===== src/rtl/wide_add_sequencer.sv =====
// Wide (16*WORDS-bit) adder built by stepping an external 16-bit prefix adder one slice per clock.
// Define WADD_OVF_EN to add the registered signed-overflow output ovf.
module wide_add_sequencer #(
   parameter int unsigned WORDS = 2
) (
   input  logic                  clk,
   input  logic                  rst_n,
   input  logic                  in_valid,
   output logic                  in_ready,
   input  logic [16*WORDS-1:0]   op_a,
   input  logic [16*WORDS-1:0]   op_b,
   input  logic                  cin,
   output logic                  out_valid,
   input  logic                  out_ready,
   output logic [16*WORDS-1:0]   sum,
   output logic                  cout,
`ifdef WADD_OVF_EN
   output logic                  ovf,
`endif
   output logic [15:0]           add_a,
   output logic [15:0]           add_b,
   output logic                  add_cin,
   output logic                  add_p0,
   input  logic [15:0]           add_sum
);

   localparam int unsigned W  = 16 * WORDS;
   localparam int unsigned KW = (WORDS > 1) ? $clog2(WORDS) : 1;

   typedef enum logic [1:0] {StIdle, StRun, StDone} state_t;

   state_t          state_q, state_d;
   logic [KW-1:0]   k_q, k_d;
   logic [W-1:0]    a_q, b_q, part_q, part_d, sum_q;
   logic            carry_q, cout_q;
   logic [15:0]     a_sl, b_sl;
   logic            a15, b15, c15, carry_nxt, last, accept, run;
`ifdef WADD_OVF_EN
   logic            ovf_q, ovf_nxt;
`endif

   assign run    = (state_q == StRun);
   assign accept = in_valid && (state_q == StIdle);
   assign last   = (k_q == KW'(WORDS - 1));

   always_comb begin
      a_sl = a_q[16*k_q +: 16];
      b_sl = b_q[16*k_q +: 16];
   end

   // The adder has no carry-out: recover bit-15 carry-in from the sum, then rebuild the carry.
   assign a15       = a_sl[15];
   assign b15       = b_sl[15];
   assign c15       = add_sum[15] ^ a15 ^ b15;
   assign carry_nxt = (a15 & b15) | ((a15 | b15) & c15);
`ifdef WADD_OVF_EN
   assign ovf_nxt   = (a15 == b15) && (add_sum[15] != a15);
`endif

   always_comb begin
      part_d = part_q;
      part_d[16*k_q +: 16] = add_sum;
   end

   always_comb begin
      state_d = state_q;
      k_d     = k_q;
      unique case (state_q)
         StIdle: begin
            if (in_valid) begin
               state_d = StRun;
               k_d     = '0;
            end
         end
         StRun: begin
            if (last) state_d = StDone;
            else      k_d     = k_q + 1'b1;
         end
         StDone: begin
            if (out_ready) state_d = StIdle;
         end
         default: state_d = StIdle;
      endcase
   end

   always_ff @(posedge clk or negedge rst_n) begin
      if (!rst_n) begin
         state_q <= StIdle;
         k_q     <= '0;
      end else begin
         state_q <= state_d;
         k_q     <= k_d;
      end
   end

   // sum/cout only move on the edge that leaves RUN; slices accumulate in part_q meanwhile.
   always_ff @(posedge clk or negedge rst_n) begin
      if (!rst_n) begin
         a_q     <= '0;
         b_q     <= '0;
         part_q  <= '0;
         sum_q   <= '0;
         carry_q <= 1'b0;
         cout_q  <= 1'b0;
`ifdef WADD_OVF_EN
         ovf_q   <= 1'b0;
`endif
      end else if (accept) begin
         a_q     <= op_a;
         b_q     <= op_b;
         carry_q <= cin;
      end else if (run) begin
         part_q  <= part_d;
         carry_q <= carry_nxt;
         if (last) begin
            sum_q  <= part_d;
            cout_q <= carry_nxt;
`ifdef WADD_OVF_EN
            ovf_q  <= ovf_nxt;
`endif
         end
      end
   end

   assign in_ready  = (state_q == StIdle);
   assign out_valid = (state_q == StDone);
   assign sum       = sum_q;
   assign cout      = cout_q;
`ifdef WADD_OVF_EN
   assign ovf       = ovf_q;
`endif
   assign add_a     = run ? a_sl : 16'h0000;
   assign add_b     = run ? b_sl : 16'h0000;
   assign add_cin   = run ? carry_q : 1'b0;
   assign add_p0    = 1'b1;

endmodule


===== config.mk =====
export PLATFORM = asap7
export DESIGN_NAME = wide_add_sequencer
export DESIGN_NICKNAME = d
export VERILOG_FILES = /design/src/rtl/wide_add_sequencer.sv
export SDC_FILE = /design/constraint.sdc
export NUM_CORES = 1
export LEC_CHECK = 0
export BUFFER_PORTS_ARGS = -buffer_cell BUFx2_ASAP7_75t_R
export CORE_MARGIN = 2
export CORE_UTILIZATION = 49
export CORNER = BC
export CTS_BUF_LIST = BUFx16f_ASAP7_75t_R
export CTS_CLUSTER_DIAMETER = 5
export DETAILED_ROUTE_END_ITERATION = 10
export GPL_ROUTABILITY_DRIVEN = 0
export PLACE_DENSITY = 0.8
export SLEW_MARGIN = 20
export SYNTH_ARGS = -nofsm -noshare
export SYNTH_HDL_FRONTEND = slang
export SYNTH_SLANG_ARGS = --single-unit

===== constraint.sdc =====
# times in ps, capacitances in fF
create_clock -name clk -period 150 [get_ports clk]
set_input_delay 15 -clock clk [delete_from_list [all_inputs] [get_ports clk]]
set_output_delay 15 -clock clk [all_outputs]
set_load 2 [all_outputs]

== Word-level counts from Yosys, hierarchy flattened ==
Index checks and enable logic that the tools add are counted.
Widths: inputs -> output; s select.
Cells by class
  $add $sub $neg: 2
  equal/unequal tests: 5
  shift operators: 4
  mux-type cells: 13
  bitwise gates (word level): 7
  reduce and logical (&&, ||, !) cells: 8
Operators by type and width (number)
  $shiftx 32x6->16: 2
  $neg 5->34: 1
  $shift 16x34->32 const A: 1
  $shiftx 16x34->32: 1
  $bwmux 32: 1
  $mux 16: 2
  $mux 2: 3
  $pmux 2 s3: 1
  $reduce_and 3->1: 2
  $mux 1: 5
  $ne 2x2->1 const B: 2
  $reduce_and 2->1: 2
  $reduce_bool 2->1: 2
  $and 1x1->1: 2
  $eq 2x1->1 const B: 1
  $eq 2x2->1 const B: 1
  $logic_not 2->1: 1
  $ne 2x1->1 const B: 1
  $or 1x1->1: 2
  $pmux 1 s2: 1
  $xor 1x1->1: 2
  $add 1x1->1 const B: 1
  $logic_and 1x1->1: 1
  $not 1->1: 1
Storage, ports and cells
  register bits: 133
  input bits: 85
  output and inout port bits: 69
  word-level logic and storage cells: 47

== Longest topological paths before layout ==
Gate-level depths: netlist (run 1).
  depth in word-level cells: 7
  depth in mapped cells: 6
  gate-level depth less buffers: 3

== Worst setup path after synthesis (run 1) ==
Ideal clock, no wire load.
  path kind: reg-to-output
  from: reg state_q[1]
  to: out add_b[10]
  data arrival time: 146.4 ps
  required time: 135.0 ps
  path slack: -11.4 ps
  cell stages (with the launch flop): 5
  path buffers: 2
  path through: DFFASRHQNx1 > BUFx3 > AND2x4 > BUFx3 > OA211x2
On the way
  word-level cells in the longest chain between the ends: 2
Ends and longest elaborated chain
  start: declaration: RTL line 32  | state_t state_q, state_d;
  start signal: assignment: RTL line 88  | state_q <= StIdle;
  start signal: assignment: RTL line 91  | state_q <= state_d;
  $eq 2x1->1: RTL line 42  | assign run = (state_q == StRun);
  $mux 16: RTL line 133  | assign add_b = run ? b_sl : 16'h0000;
  end: declaration: RTL line 21  | output logic [15:0] add_b,
No other way between the ends.

== Worst setup path in the final report (run 1) ==
  from: reg k_q
  to: out add_b[11]
On the way
  word-level cells in the longest chain between the ends: 2
Ends and longest elaborated chain
  start: declaration: RTL line 33  | logic [KW-1:0] k_q, k_d;
  start signal: assignment: RTL line 92  | k_q <= k_d;
  $shiftx 32x6->16: RTL line 48  | b_sl = b_q[16*k_q +: 16];
  $mux 16: RTL line 133
No other way between the ends.

==> results of run 1 <==
## registers in the layout (all words and copies together), names as in the netlist
signal and count:
carry_q 1, b_q 32, k_q 1, part_q 16, a_q 32, state_q 2
sum 32, cout 1
## placed cells by master, fill, tap and decap left out, types with 2 or more instances in the layout
| cell type | synthesis | layout |
|---|---|---|
| BUFx3 | 14 | 43 |
| OA211x2 | 33 | 33 |
| NAND2x1 | 33 | 29 |
| BUFx4f | 2 | 4 |
| AND4x1 | 16 | 16 |
| BUFx12f | 1 | 14 |
| AND3x4 | 0 | 3 |
| BUFx6f | 11 | 63 |
| OAI21x1 | 16 | 16 |
| NOR2x1 | 32 | 2 |
| AO21x1 | 38 | 38 |
| BUFx24 | 0 | 2 |
| AND2x4 | 1 | 36 |
| OR3x2 | 1 | 2 |
| OR4x1 | 32 | 32 |
| INVx1 | 99 | 102 |
| INVx2 | 3 | 7 |
| NAND2x2 | 0 | 4 |
| AO21x2 | 46 | 46 |
| INVx3 | 0 | 6 |
| BUFx2 | 19 | 238 |
| BUFx16f | 0 | 21 |
| NOR2x2 | 0 | 30 |
| OA21x2 | 17 | 17 |
| TIEHIx1 | 1 | 118 |
| DFFASRHQNx1 | 117 | 117 |
## kinds of logic after synthesis
group / count (synthesis) / share of synthesized area, %
buffers and inverters: 149 / 10.96
AO/OA/AOI/OAI: 153 / 19.02
AND/OR/NAND/NOR: 153 / 17.08
adder cells (fa/ha/maj): 1 / 0.1560
other: 1 / 0.05201
flip-flops: 117 / 52.74
## worst min-delay path, delay by kind of cell
family	cells	cell delay, ps
compound gates	1	13
simple gates	1	12
buf+inv	2	23
## through the flow
| stage | hold slack, ps | TNS, ps | cells | cell area [sq um] | utilization, % |
|---|---|---|---|---|---|
| after floorplan | -1.904 | -812.2 | 691 | 92.07 | - |
| after global placement | 30.09 | -1146 | 925 | 104.8 | 63.45 |
| after detailed placement | 29.81 | -1335 | 925 | 104.8 | 63.45 |
| after CTS | 0.2437 | -4788 | 1138 | 132.2 | 80.06 |
| after global routing | 2.414 | -5344 | 1143 | 135.2 | 81.87 |
| final | 2.773 | -4675 | 1143 | 135.2 | 81.87 |
## layout make-up
class | instances | area [sq um] | area share, %
multi-input cells | 312 | 35.40 | 26.18
tie cells | 118 | 5.161 | 3.818
inverters | 102 | 4.564 | 3.375
repair buffers | 368 | 36.60 | 27.07
clock inverters | 15 | 0.9331 | 0.6902
flip-flops and latches | 117 | 44.35 | 32.81
well taps | 94 | 2.741 | 2.027
clock buffers | 17 | 5.453 | 4.033
## routing by layer
| metal | vias up | GRT usage (%) |
|---|---|---|
| M1 | 2688 | - |
| M2 | 4134 | 20.91 |
| M3 | 788 | 22.81 |
| M4 | 123 | 4.559 |
| M5 | 0 | 3.560 |
| M6 | 0 | 0 |
| M7 | - | 0 |
## timing repair
action,in CTS,in global routing
endpoints found under the setup margin,149,152
cloned,25,4
gates resized for setup,137,66
setup buffers,36,9
hold endpoints to repair,113,1
pin swaps,9,21
hold buffers,120,1
## power breakdown
part           leakage (nW)  switching (W)  internal, W
logic                  58.8        0.00211      0.00266
registers              13.5       0.000411      0.00204
clock network          6.10       0.000589      0.00107
total                  78.4        0.00311      0.00577
## final timing paths
path	startpoint	to	slack, ps	cells after the start
max in group asynchronous	rst_n	part_q[5]	110	3
max reg2reg	k_q	sum[28]	-38	8
min in group asynchronous	rst_n	a_q[16]	6	3
min	op_b[24]	b_q[24]	3	4
min reg2reg	sum[18]	sum[18]	39	1
max	k_q	add_b[11]	-50	5
==> impl_metrics.prom, run 1 <==
# TYPE chip_impl_metric gauge
chip_impl_metric{name="worstSkewPairLatency",unit="ps"} 47
chip_impl_info{name="critical_path.endpoint_type",value="primary output"} 1
chip_impl_metric{name="critPathBufInv",unit=""} 4
chip_impl_metric{name="seq_area_frac_synth",unit="%"} 52.74
chip_impl_metric{name="die_area",unit="sq um"} 292.4
chip_impl_metric{name="grt.overflow.total",unit=""} 0
chip_impl_metric{name="globalRouteTotalUtil",unit="%"} 10.67
chip_impl_metric{name="post-route-period-util",unit="%"} 133.2
chip_impl_metric{name="max_clock_freq",unit="MHz"} 5005
chip_impl_metric{name="die_height",unit="um"} 17.10
chip_impl_metric{name="crit_fanout",unit=""} 11
chip_impl_info{name="setup.worst_path.class",value="reg -> out"} 1
chip_impl_metric{name="core_region_area",unit="sq um"} 165.1
chip_impl_metric{name="instance_count_of_the_mapped_netlist",unit=""} 574
chip_impl_info{name="worstSetupStartpointType",value="flop"} 1
chip_impl_metric{name="timing.final.hold_violations",unit=""} 0
chip_impl_metric{name="fillers",unit=""} 603
chip_impl_metric{name="cp_data_arrival_time",unit="ps"} 185
chip_impl_info{name="synth_flop_cell",value="DFFASRHQNx1"} 1
chip_impl_metric{name="post-route-drc-count",unit=""} 0
chip_impl_metric{name="worst_path_largest_cell_delay",unit="ps"} 44
chip_impl_info{name="tritoncts",value="done"} 1
chip_impl_info{name="cts_root_buffer",value="BUFx16f"} 1
chip_impl_metric{name="leakage_power",unit="nW"} 78.42
chip_impl_metric{name="timing.slew.headroom",unit="%"} 81.37
chip_impl_metric{name="antenna_cells_inserted",unit=""} 0
chip_impl_info{name="hold_class",value="in -> reg"} 1
chip_impl_metric{name="power.ir.vdd_worst",unit="V"} 0.01871
chip_impl_info{name="failed_checks",value="negative setup slack"} 1
chip_impl_metric{name="cts.clk_slew.worst_paths",unit="ps"} 9
chip_impl_metric{name="postSynth.asyncResetShare",unit="%"} 100.0
chip_impl_metric{name="finalWorstSetupSlack",unit="ps"} -49.81
chip_impl_metric{name="yosysWarnings",unit=""} 1
chip_impl_metric{name="count_of_unique_library_cells_instantiated_by_yosys",unit=""} 27
chip_impl_info{name="path_delay_family",value="buffers and inverters"} 1
chip_impl_info{name="timing.critical_path.slowest_stage_cell",value="DFFASRHQNx1"} 1
chip_impl_metric{name="first_global_vias",unit=""} 7314
chip_impl_info{name="grt_setup_unrepaired",value="yes"} 1
chip_impl_metric{name="detailedRoute.firstIterationViolations",unit=""} 172
chip_impl_info{name="outcome",value="finished with violations"} 1
chip_impl_metric{name="cts_inserted_buffers",unit=""} 17
chip_impl_metric{name="detailroute.via_count",unit=""} 7733
chip_impl_metric{name="worst_slew_pin_slew",unit="ps"} 59.63
chip_impl_info{name="synth_top_area_cell",value="DFFASRHQNx1"} 1
chip_impl_metric{name="finalWorstPathRequiredPeriod",unit="ps"} 199.8
chip_impl_metric{name="placementRows",unit=""} 47
chip_impl_metric{name="average_wire_length_per_cell_after_detail_routing",unit="um"} 2.459
chip_impl_metric{name="final_nets",unit=""} 1121
chip_impl_metric{name="pwr_per_cell_area",unit="nW/um^2"} 65660
chip_impl_metric{name="floorplan.initialDensity",unit="%"} 50.92
chip_impl_metric{name="wl_m3",unit="um"} 1474
chip_impl_metric{name="maxSlewViolCount",unit=""} 0
chip_impl_metric{name="drive_above_1_share",unit="%"} 54.91
chip_impl_info{name="top_layer",value="M5"} 1
chip_impl_metric{name="synthesis.area_per_instance",unit="sq um"} 0.1465
chip_impl_metric{name="max-cap-violations",unit=""} 0
chip_impl_info{name="top_cells_by_area_in_the_synthesized_netlist",value="DFFASRHQNx1 53%, AO21x2 5.6%, INVx1 5.1%, OA211x2 4.6%, AO21x1 4.0%"} 1
chip_impl_metric{name="detail-route-antenna-nets",unit=""} 0
chip_impl_metric{name="netlist_area",unit="sq um"} 84.10
chip_impl_metric{name="port_buffers",unit=""} 152
chip_impl_metric{name="dp.final_hpwl",unit="um"} 1551
chip_impl_metric{name="numClockSinks",unit=""} 117
chip_impl_metric{name="cts_max_level",unit=""} 4
chip_impl_metric{name="yosys_register_bits",unit=""} 117
chip_impl_metric{name="drtPass1Iterations",unit=""} 4
chip_impl_metric{name="critPathRequiredTime",unit="ps"} 135
chip_impl_metric{name="m4WireLength",unit="um"} 405
chip_impl_metric{name="total_power",unit="W"} 0.008878
chip_impl_metric{name="grt_start_max_net_pins",unit=""} 23
chip_impl_info{name="ys_top_cells_by_count",value="117 x DFFASRHQNx1, 99 x INVx1, 46 x AO21x2"} 1
chip_impl_info{name="cp_cell_sequence",value="BUFx6f, BUFx6f, BUFx16f, OA211x2, BUFx6f"} 1
chip_impl_metric{name="total_routed_wire_length_on_the_m2_layer",unit="um"} 813
chip_impl_metric{name="boundaryPins",unit=""} 154
chip_impl_metric{name="avgViaCountPerCell",unit=""} 6.766
chip_impl_info{name="cell_repeated_most_along_the_worst_path",value="BUFx6f"} 1
chip_impl_info{name="yosysMostFrequentCell",value="DFFASRHQNx1"} 1
chip_impl_metric{name="setup_viol",unit=""} 152
chip_impl_metric{name="synthDominantCellAreaShare",unit="%"} 52.74
chip_impl_metric{name="place_worst_setup_slack",unit="ps"} -15.99
chip_impl_metric{name="ctsLongestPathBuffers",unit=""} 2
chip_impl_metric{name="chipWidth",unit="um"} 17.10
chip_impl_metric{name="wirelength",unit="um"} 2811
chip_impl_metric{name="grt_pass1_wl",unit="um"} 4003
chip_impl_metric{name="finalClockSkew",unit="ps"} 5.828
chip_impl_metric{name="flow.area_growth_from_synthesis",unit="%"} 60.77
(Power assumes the default switching activity.)
==> inputs of run 2 (changes only) <==
--- a/config.mk
+++ b/config.mk
@@ -9,10 +9,10 @@
 export CORE_MARGIN = 2
 export CORE_UTILIZATION = 49
 export CORNER = BC
-export CTS_BUF_LIST = BUFx16f_ASAP7_75t_R
 export CTS_CLUSTER_DIAMETER = 5
 export DETAILED_ROUTE_END_ITERATION = 10
 export GPL_ROUTABILITY_DRIVEN = 0
+export MAX_ROUTING_LAYER = M5
 export PLACE_DENSITY = 0.8
 export SLEW_MARGIN = 20
 export SYNTH_ARGS = -nofsm -noshare
==> run 2 against run 1 <==
  * The run ends with negative hold slack, negative setup slack unresolved
  * Largest power group unchanged
  * Worst setup slack got worse by 28 ps
  * Clock-buffer cell count increased by 10
  * Register-to-register slack got worse by 8 ps
  * Design area increased by 4.5%
  * Clock skew increased by 3.4 ps
  * Critical path depth unchanged
  * Routed wire length increased by 16%
==> impl_metrics.prom, run 2 (synthesized netlist as in run 1, its figures left out) <==
# TYPE chip_impl_metric gauge
chip_impl_info{name="outcome",value="finished with violations"} 1
chip_impl_info{name="failed_checks",value="negative hold slack, negative setup slack"} 1
chip_impl_metric{name="setup_viol",unit=""} 156
chip_impl_info{name="hold_class",value="in -> reg"} 1
chip_impl_metric{name="average_wire_length_per_cell_after_detail_routing",unit="um"} 2.597
chip_impl_metric{name="core_region_area",unit="sq um"} 165.1
chip_impl_metric{name="detailedRoute.firstIterationViolations",unit=""} 237
chip_impl_metric{name="placementRows",unit=""} 47
chip_impl_info{name="timing.critical_path.slowest_stage_cell",value="DFFASRHQNx1"} 1
chip_impl_metric{name="wirelength",unit="um"} 3264
chip_impl_metric{name="cp_data_arrival_time",unit="ps"} 212
chip_impl_info{name="critical_path.endpoint_type",value="primary output"} 1
chip_impl_info{name="cell_repeated_most_along_the_worst_path",value="BUFx6f"} 1
chip_impl_metric{name="detailroute.via_count",unit=""} 8725
chip_impl_metric{name="detail-route-antenna-nets",unit=""} 0
chip_impl_metric{name="boundaryPins",unit=""} 154
chip_impl_metric{name="postLayoutCellArea",unit="sq um"} 141.3
chip_impl_metric{name="area_after_dpl",unit="sq um"} 104.8
chip_impl_metric{name="cts_max_level",unit=""} 4
chip_impl_metric{name="ctsLongestPathBuffers",unit=""} 2
chip_impl_metric{name="leakage_power",unit="nW"} 80.96
chip_impl_metric{name="cts_inserted_buffers",unit=""} 17
chip_impl_metric{name="grt.overflow.total",unit=""} 0
chip_impl_metric{name="chipWidth",unit="um"} 17.10
chip_impl_metric{name="m4WireLength",unit="um"} 513
chip_impl_metric{name="cts.clk_slew.worst_paths",unit="ps"} 11
chip_impl_metric{name="globalRouteTotalUtil",unit="%"} 15.60
chip_impl_metric{name="final_nets",unit=""} 1235
chip_impl_metric{name="finalClockSkew",unit="ps"} 9.193
chip_impl_metric{name="post-route-drc-count",unit=""} 0
chip_impl_metric{name="total_routed_wire_length_on_the_m2_layer",unit="um"} 869
chip_impl_metric{name="maxSlewViolCount",unit=""} 0
chip_impl_metric{name="final_core_utilization",unit="%"} 85.58
chip_impl_metric{name="post-route-period-util",unit="%"} 151.6
chip_impl_metric{name="fillers",unit=""} 510
chip_impl_metric{name="final.setup.tns",unit="ps"} -6558
chip_impl_metric{name="pwr_per_cell_area",unit="nW/um^2"} 62220
chip_impl_metric{name="finalWorstPathRequiredPeriod",unit="ps"} 227.5
chip_impl_metric{name="port_buffers",unit=""} 152
chip_impl_metric{name="place_worst_setup_slack",unit="ps"} -16.68
chip_impl_metric{name="timing.final.hold_violations",unit=""} 13
chip_impl_metric{name="worst_path_largest_cell_delay",unit="ps"} 45
chip_impl_info{name="grt_setup_unrepaired",value="yes"} 1
chip_impl_metric{name="finalWorstSetupSlack",unit="ps"} -77.46
chip_impl_info{name="cts_root_buffer",value="BUFx4"} 1
chip_impl_info{name="setup.worst_path.class",value="reg -> out"} 1
chip_impl_metric{name="max-cap-violations",unit=""} 0
chip_impl_info{name="worstSetupStartpointType",value="flop"} 1
chip_impl_metric{name="crit_fanout",unit=""} 11
chip_impl_info{name="final_cell_mix",value="345 x BUFx2, 118 x TIEHIx1, 117 x DFFASRHQNx1, 99 x INVx1, 63 x BUFx3"} 1
chip_impl_metric{name="critPathRequiredTime",unit="ps"} 135
chip_impl_metric{name="power.ir.vdd_worst",unit="V"} 0.01772
chip_impl_metric{name="die_height",unit="um"} 17.10
chip_impl_metric{name="drtPass1Iterations",unit=""} 6
chip_impl_metric{name="die_area",unit="sq um"} 292.4
chip_impl_info{name="tritoncts",value="done"} 1
chip_impl_metric{name="avgViaCountPerCell",unit=""} 6.941
chip_impl_metric{name="dp.final_hpwl",unit="um"} 1558
chip_impl_metric{name="timing.slew.headroom",unit="%"} 81.45
chip_impl_metric{name="wl_m3",unit="um"} 1743
chip_impl_info{name="commonest_non_fill_non_tap_cell_in_the_layout",value="BUFx2"} 1
chip_impl_metric{name="grt_pass1_wl",unit="um"} 4434
chip_impl_metric{name="antenna_cells_inserted",unit=""} 0
chip_impl_metric{name="whs",unit="ps"} -3.191
chip_impl_metric{name="worstSkewPairLatency",unit="ps"} 67
chip_impl_metric{name="max_clock_freq",unit="MHz"} 4396
chip_impl_metric{name="floorplan.initialDensity",unit="%"} 50.92
chip_impl_metric{name="drive_above_1_share",unit="%"} 58.30
chip_impl_metric{name="critPathBufInv",unit=""} 3
chip_impl_metric{name="flow.area_growth_from_synthesis",unit="%"} 68.07
chip_impl_metric{name="worst_slew_pin_slew",unit="ps"} 59.37
chip_impl_metric{name="numClockSinks",unit=""} 117
chip_impl_metric{name="grt_start_max_net_pins",unit=""} 23
chip_impl_info{name="cp_cell_sequence",value="BUFx6f, BUFx24, NAND2x1, OA211x2, BUFx6f"} 1
chip_impl_metric{name="first_global_vias",unit=""} 7757
chip_impl_info{name="path_delay_family",value="buffers and inverters"} 1
==> run 2: changes by cell type in the layout (fill, tap and decap cells not counted), moves of 14 or more <==
cell / previous run / this run
BUFx10: 0 / 16
BUFx3: 43 / 63
BUFx2: 238 / 345
BUFx16f: 21 / 5
NOR2x2: 30 / 16
NOR2x1: 2 / 16
==> run 2: final timing paths <==
kind	start	end	slack, ps	cells past startpoint
setup reg to reg	state_q[0]	b_q[8]	-46	8
min in group asynchronous	rst_n	a_q[15]	-1	4
hold reg to reg	b_q[17]	b_q[17]	48	2
max in group asynchronous	rst_n	part_q[6]	113	4
hold / removal	add_sum[6]	sum[22]	-3	6
setup / recovery	k_q	add_a[5]	-77	5
==> run 2: through the flow <==
stage	power (W)	std cells
floorplan	0.005080	691
global placement	0.005685	925
detailed placement	0.005749	925
CTS	0.008197	1207
global route	0.008953	1257
finish	0.008794	1257
==> run 2: power breakdown <==
group | internal (W) | total, W | switching (W)
registers | 0.00203 | 0.00242 | 0.000382
clock network | 0.000963 | 0.00148 | 0.000521
logic | 0.00270 | 0.00489 | 0.00219
total | 0.00570 | 0.00879 | 0.00310
==> run 2: cell type report <==
type,count,area (sq um),share of cell area [%]
Clock buffer,27,5.147,3.641
Inverter,102,4.549,3.218
Clock inverter,5,0.3791,0.2682
Sequential cell,117,44.35,31.38
Timing Repair Buffer,483,44.57,31.53
Tap cell,94,2.741,1.939
Multi-Input combinational cell,311,34.44,24.37
Tie cell,118,5.161,3.652
==> run 2: worst register-to-register path: stages (launching register included) <==
cell         delay, ps
DFFASRHQNx1         47
BUFx3               20
BUFx6f              13
BUFx6f              13
AND3x4              27
BUFx6f              19
BUFx12f             17
NOR2x2               9
AO21x2              13
==> run 2: timing repair <==
item                                    in CTS  in global routing
pin swaps                                   20                 15
gates resized for setup                    130                 44
endpoints found under the hold margin      115                 25
hold buffers                               202                 25
gates cloned                                25                  3
endpoints found under the setup margin     151                170
setup buffers                               23                 26
==> run 2: per-layer routing <==
metal,share of wire (%),GRT usage [%],up-vias
M7,0,-,-
M3,53,26.47,1102
M5,4.2,3.722,0
M2,27,22.96,4534
M1,-,-,2915
M6,0,-,0
M4,16,4.874,174
==> inputs of run 3 (changes only) <==
--- a/config.mk
+++ b/config.mk
@@ -14,7 +14,7 @@
 export GPL_ROUTABILITY_DRIVEN = 0
 export MAX_ROUTING_LAYER = M5
 export PLACE_DENSITY = 0.8
-export SLEW_MARGIN = 20
+export REMOVE_ABC_BUFFERS = 1
 export SYNTH_ARGS = -nofsm -noshare
 export SYNTH_HDL_FRONTEND = slang
 export SYNTH_SLANG_ARGS = --single-unit
==> run 3 against run 2 <==
  * The run ends with negative setup slack unresolved
  * Register-to-register slack better by 16 ps
  * Worst setup slack gained 13 ps
  * Design area decreased by 5.5%
  * Via count decreased by 10%
  * Core utilization down 4.7 points
  * Clock power shrank 5%
  * Non-clock buffer count down 34
  * Final cell count fell by 2.8%
  * Global-route usage decreased by 2.4 points
  * First-iteration DRC count grew 6.3%
==> impl_metrics.prom, run 3 (synthesized netlist as in run 1, its figures left out) <==
# TYPE chip_impl_metric gauge
chip_impl_metric{name="grt_pass1_wl",unit="um"} 3880
chip_impl_metric{name="drive_above_1_share",unit="%"} 55.67
chip_impl_metric{name="power.share.switching",unit="%"} 34.49
chip_impl_metric{name="p_int",unit="W"} 0.005378
chip_impl_metric{name="final_nets",unit=""} 1200
chip_impl_metric{name="cp_data_arrival_time",unit="ps"} 199
chip_impl_info{name="worstSetupStartpointType",value="flop"} 1
chip_impl_metric{name="port_buffers",unit=""} 152
chip_impl_metric{name="numClockSinks",unit=""} 117
chip_impl_metric{name="power.switching",unit="W"} 0.002831
chip_impl_metric{name="timing.slew.headroom",unit="%"} 82.84
chip_impl_metric{name="finalWorstPathRequiredPeriod",unit="ps"} 214.2
chip_impl_metric{name="die_area",unit="sq um"} 292.4
chip_impl_metric{name="core_region_area",unit="sq um"} 165.1
chip_impl_info{name="commonest_non_fill_non_tap_cell_in_the_layout",value="BUFx2"} 1
chip_impl_metric{name="final_core_utilization",unit="%"} 80.90
chip_impl_info{name="final_cell_mix",value="324 x BUFx2, 118 x TIEHIx1, 117 x DFFASRHQNx1, 99 x INVx1, 62 x BUFx6f"} 1
chip_impl_metric{name="grt_start_max_net_pins",unit=""} 35
chip_impl_metric{name="wirelength",unit="um"} 2688
chip_impl_metric{name="leakage_power",unit="nW"} 73.03
chip_impl_metric{name="power_frac_comb",unit="%"} 54.1
chip_impl_metric{name="pwr_per_cell_area",unit="nW/um^2"} 61440
chip_impl_metric{name="timing.final.hold_violations",unit=""} 0
chip_impl_metric{name="placementRows",unit=""} 47
chip_impl_info{name="timing.critical_path.slowest_stage_cell",value="DFFASRHQNx1"} 1
chip_impl_metric{name="average_wire_length_per_cell_after_detail_routing",unit="um"} 2.200
chip_impl_metric{name="fillers",unit=""} 578
chip_impl_metric{name="cts_inserted_buffers",unit=""} 17
chip_impl_metric{name="post-route-drc-count",unit=""} 0
chip_impl_metric{name="ctsLongestPathBuffers",unit=""} 2
chip_impl_metric{name="power.ir.vdd_worst",unit="V"} 0.01727
chip_impl_info{name="cts_root_buffer",value="BUFx4"} 1
chip_impl_metric{name="flow.area_growth_from_synthesis",unit="%"} 58.86
chip_impl_metric{name="total_power",unit="W"} 0.008209
chip_impl_metric{name="floorplan.initialDensity",unit="%"} 50.92
chip_impl_metric{name="worst_slew_pin_slew",unit="ps"} 54.93
chip_impl_metric{name="worst_path_largest_cell_delay",unit="ps"} 45
chip_impl_metric{name="finalWorstSetupSlack",unit="ps"} -64.15
chip_impl_metric{name="post-route-period-util",unit="%"} 142.8
chip_impl_metric{name="antenna_cells_inserted",unit=""} 0
chip_impl_metric{name="max-cap-violations",unit=""} 0
chip_impl_metric{name="finalClockSkew",unit="ps"} 2.924
chip_impl_info{name="failed_checks",value="negative setup slack"} 1
chip_impl_info{name="hold_class",value="in -> reg"} 1
chip_impl_metric{name="cts_max_level",unit=""} 4
chip_impl_info{name="outcome",value="finished with violations"} 1
chip_impl_metric{name="first_global_vias",unit=""} 7322
chip_impl_metric{name="detail-route-antenna-nets",unit=""} 0
chip_impl_metric{name="seqPwrFrac",unit="%"} 28.9
chip_impl_metric{name="multi_input_comb_area",unit="sq um"} 31.43
chip_impl_metric{name="worstSkewPairLatency",unit="ps"} 61
chip_impl_metric{name="critPathRequiredTime",unit="ps"} 135
chip_impl_metric{name="boundaryPins",unit=""} 154
chip_impl_info{name="grt_setup_unrepaired",value="yes"} 1
chip_impl_metric{name="setup_viol",unit=""} 152
chip_impl_info{name="cp_cell_sequence",value="BUFx6f, BUFx12f, NAND2x1, OA211x2, BUFx3"} 1
chip_impl_metric{name="globalRouteTotalUtil",unit="%"} 13.24
chip_impl_metric{name="whs",unit="ps"} 1.835
chip_impl_info{name="setup.worst_path.class",value="reg -> out"} 1
chip_impl_metric{name="drtPass1Iterations",unit=""} 4
chip_impl_info{name="critical_path.endpoint_type",value="primary output"} 1
chip_impl_metric{name="max_clock_freq",unit="MHz"} 4670
chip_impl_info{name="tritoncts",value="done"} 1
chip_impl_metric{name="dp.final_hpwl",unit="um"} 1520
chip_impl_metric{name="die_height",unit="um"} 17.10
chip_impl_metric{name="crit_fanout",unit=""} 8
chip_impl_metric{name="maxSlewViolCount",unit=""} 0
chip_impl_metric{name="detailroute.via_count",unit=""} 7853
chip_impl_metric{name="cts.clk_slew.worst_paths",unit="ps"} 10
chip_impl_metric{name="storage_element_area",unit="sq um"} 44.35
chip_impl_metric{name="avgViaCountPerCell",unit=""} 6.426
chip_impl_metric{name="share_clk_of_total_power",unit="%"} 17.0
chip_impl_metric{name="detailedRoute.firstIterationViolations",unit=""} 252
chip_impl_metric{name="grt.overflow.total",unit=""} 0
chip_impl_metric{name="chipWidth",unit="um"} 17.10
-- run 3: cell types whose count changed in the layout (fill, tap and decap cells not counted), moves of 11 or more --
| cell | previous run | this run |
|---|---|---|
| BUFx2 | 345 | 324 |
| NOR2x2 | 16 | 1 |
| BUFx3 | 63 | 52 |
| NOR2x1 | 16 | 31 |
| AND2x2 | 0 | 32 |
| AND2x4 | 35 | 4 |
-- run 3: final cells by class --
cell class                      instances  share of cell area, %
Tie cell                              118                  3.863
Multi-Input combinational cell        310                  23.53
Timing Repair Buffer                  449                  29.99
Clock buffer                           26                  3.601
Sequential cell                       117                  33.20
Inverter                              102                  3.427
Clock inverter                          6                 0.3383
Tap cell                               94                  2.052
-- run 3: path summary, 6_finish.rpt --
check	start	slack (ps)	end	cells past startpoint
worst max-delay path	k_q	-64	add_b[0]	5
worst min register to register	sum[23]	39	sum[23]	1
worst max register to register	state_q[0]	-30	sum[19]	7
max in group asynchronous	rst_n	92	b_q[30]	6
min in group asynchronous	rst_n	7	state_q[1]	5
worst min-delay path	add_sum[5]	2	sum[21]	6
-- run 3: power groups by stage --
stage                     Combinational (W)  Clock [W]  Sequential (W)
after floorplan                     0.00209          0         0.00248
after global placement              0.00326          0         0.00238
final                               0.00444    0.00140         0.00237
after detailed placement            0.00331          0         0.00240
after global routing                0.00459    0.00144         0.00240
after CTS                           0.00390    0.00139         0.00237
-- run 3: layer usage --
| layer | track usage [%] | up-vias | wire length, um |
|---|---|---|---|
| M1 | - | 2842 | - |
| M2 | 20.94 | 4160 | 814 |
| M3 | 21.10 | 753 | 1370 |
| M4 | 4.362 | 98 | 401 |
| M5 | 3.140 | 0 | 101 |
| M6 | - | 0 | 0 |
| M7 | - | - | 0 |
-- run 3: repair_timing --
item,CTS,global route
hold buffers,198,6
cloned,9,7
setup buffers,12,29
pin swaps,4,31
hold endpoints to repair,218,6
setup endpoints to repair,127,168
resized for setup,78,68
-- run 3: stage by stage --
step / worst slack [ps] / std cells / TNS [ps] / cell area (sq um)
6_report: -64.15 / 1222 / -4676 / 133.6
2_1_floorplan: -290.5 / 644 / -36661 / 84.51
3_3_place_gp: -8.153 / 931 / -456.8 / 103.3
4_1_cts: -63.33 / 1182 / -4450 / 127.8
5_1_grt: -70.62 / 1222 / -5324 / 133.6
3_5_place_dp: -9.595 / 931 / -572.4 / 103.3
-- run 3: worst max-delay path: cells and delay by family (launching register included) --
kind                   cells  cell delay (ps)
buffers and inverters      3               53
flip-flops                 1               45
AO/OA/AOI/OAI              1               27
AND/OR/NAND/NOR            1                7
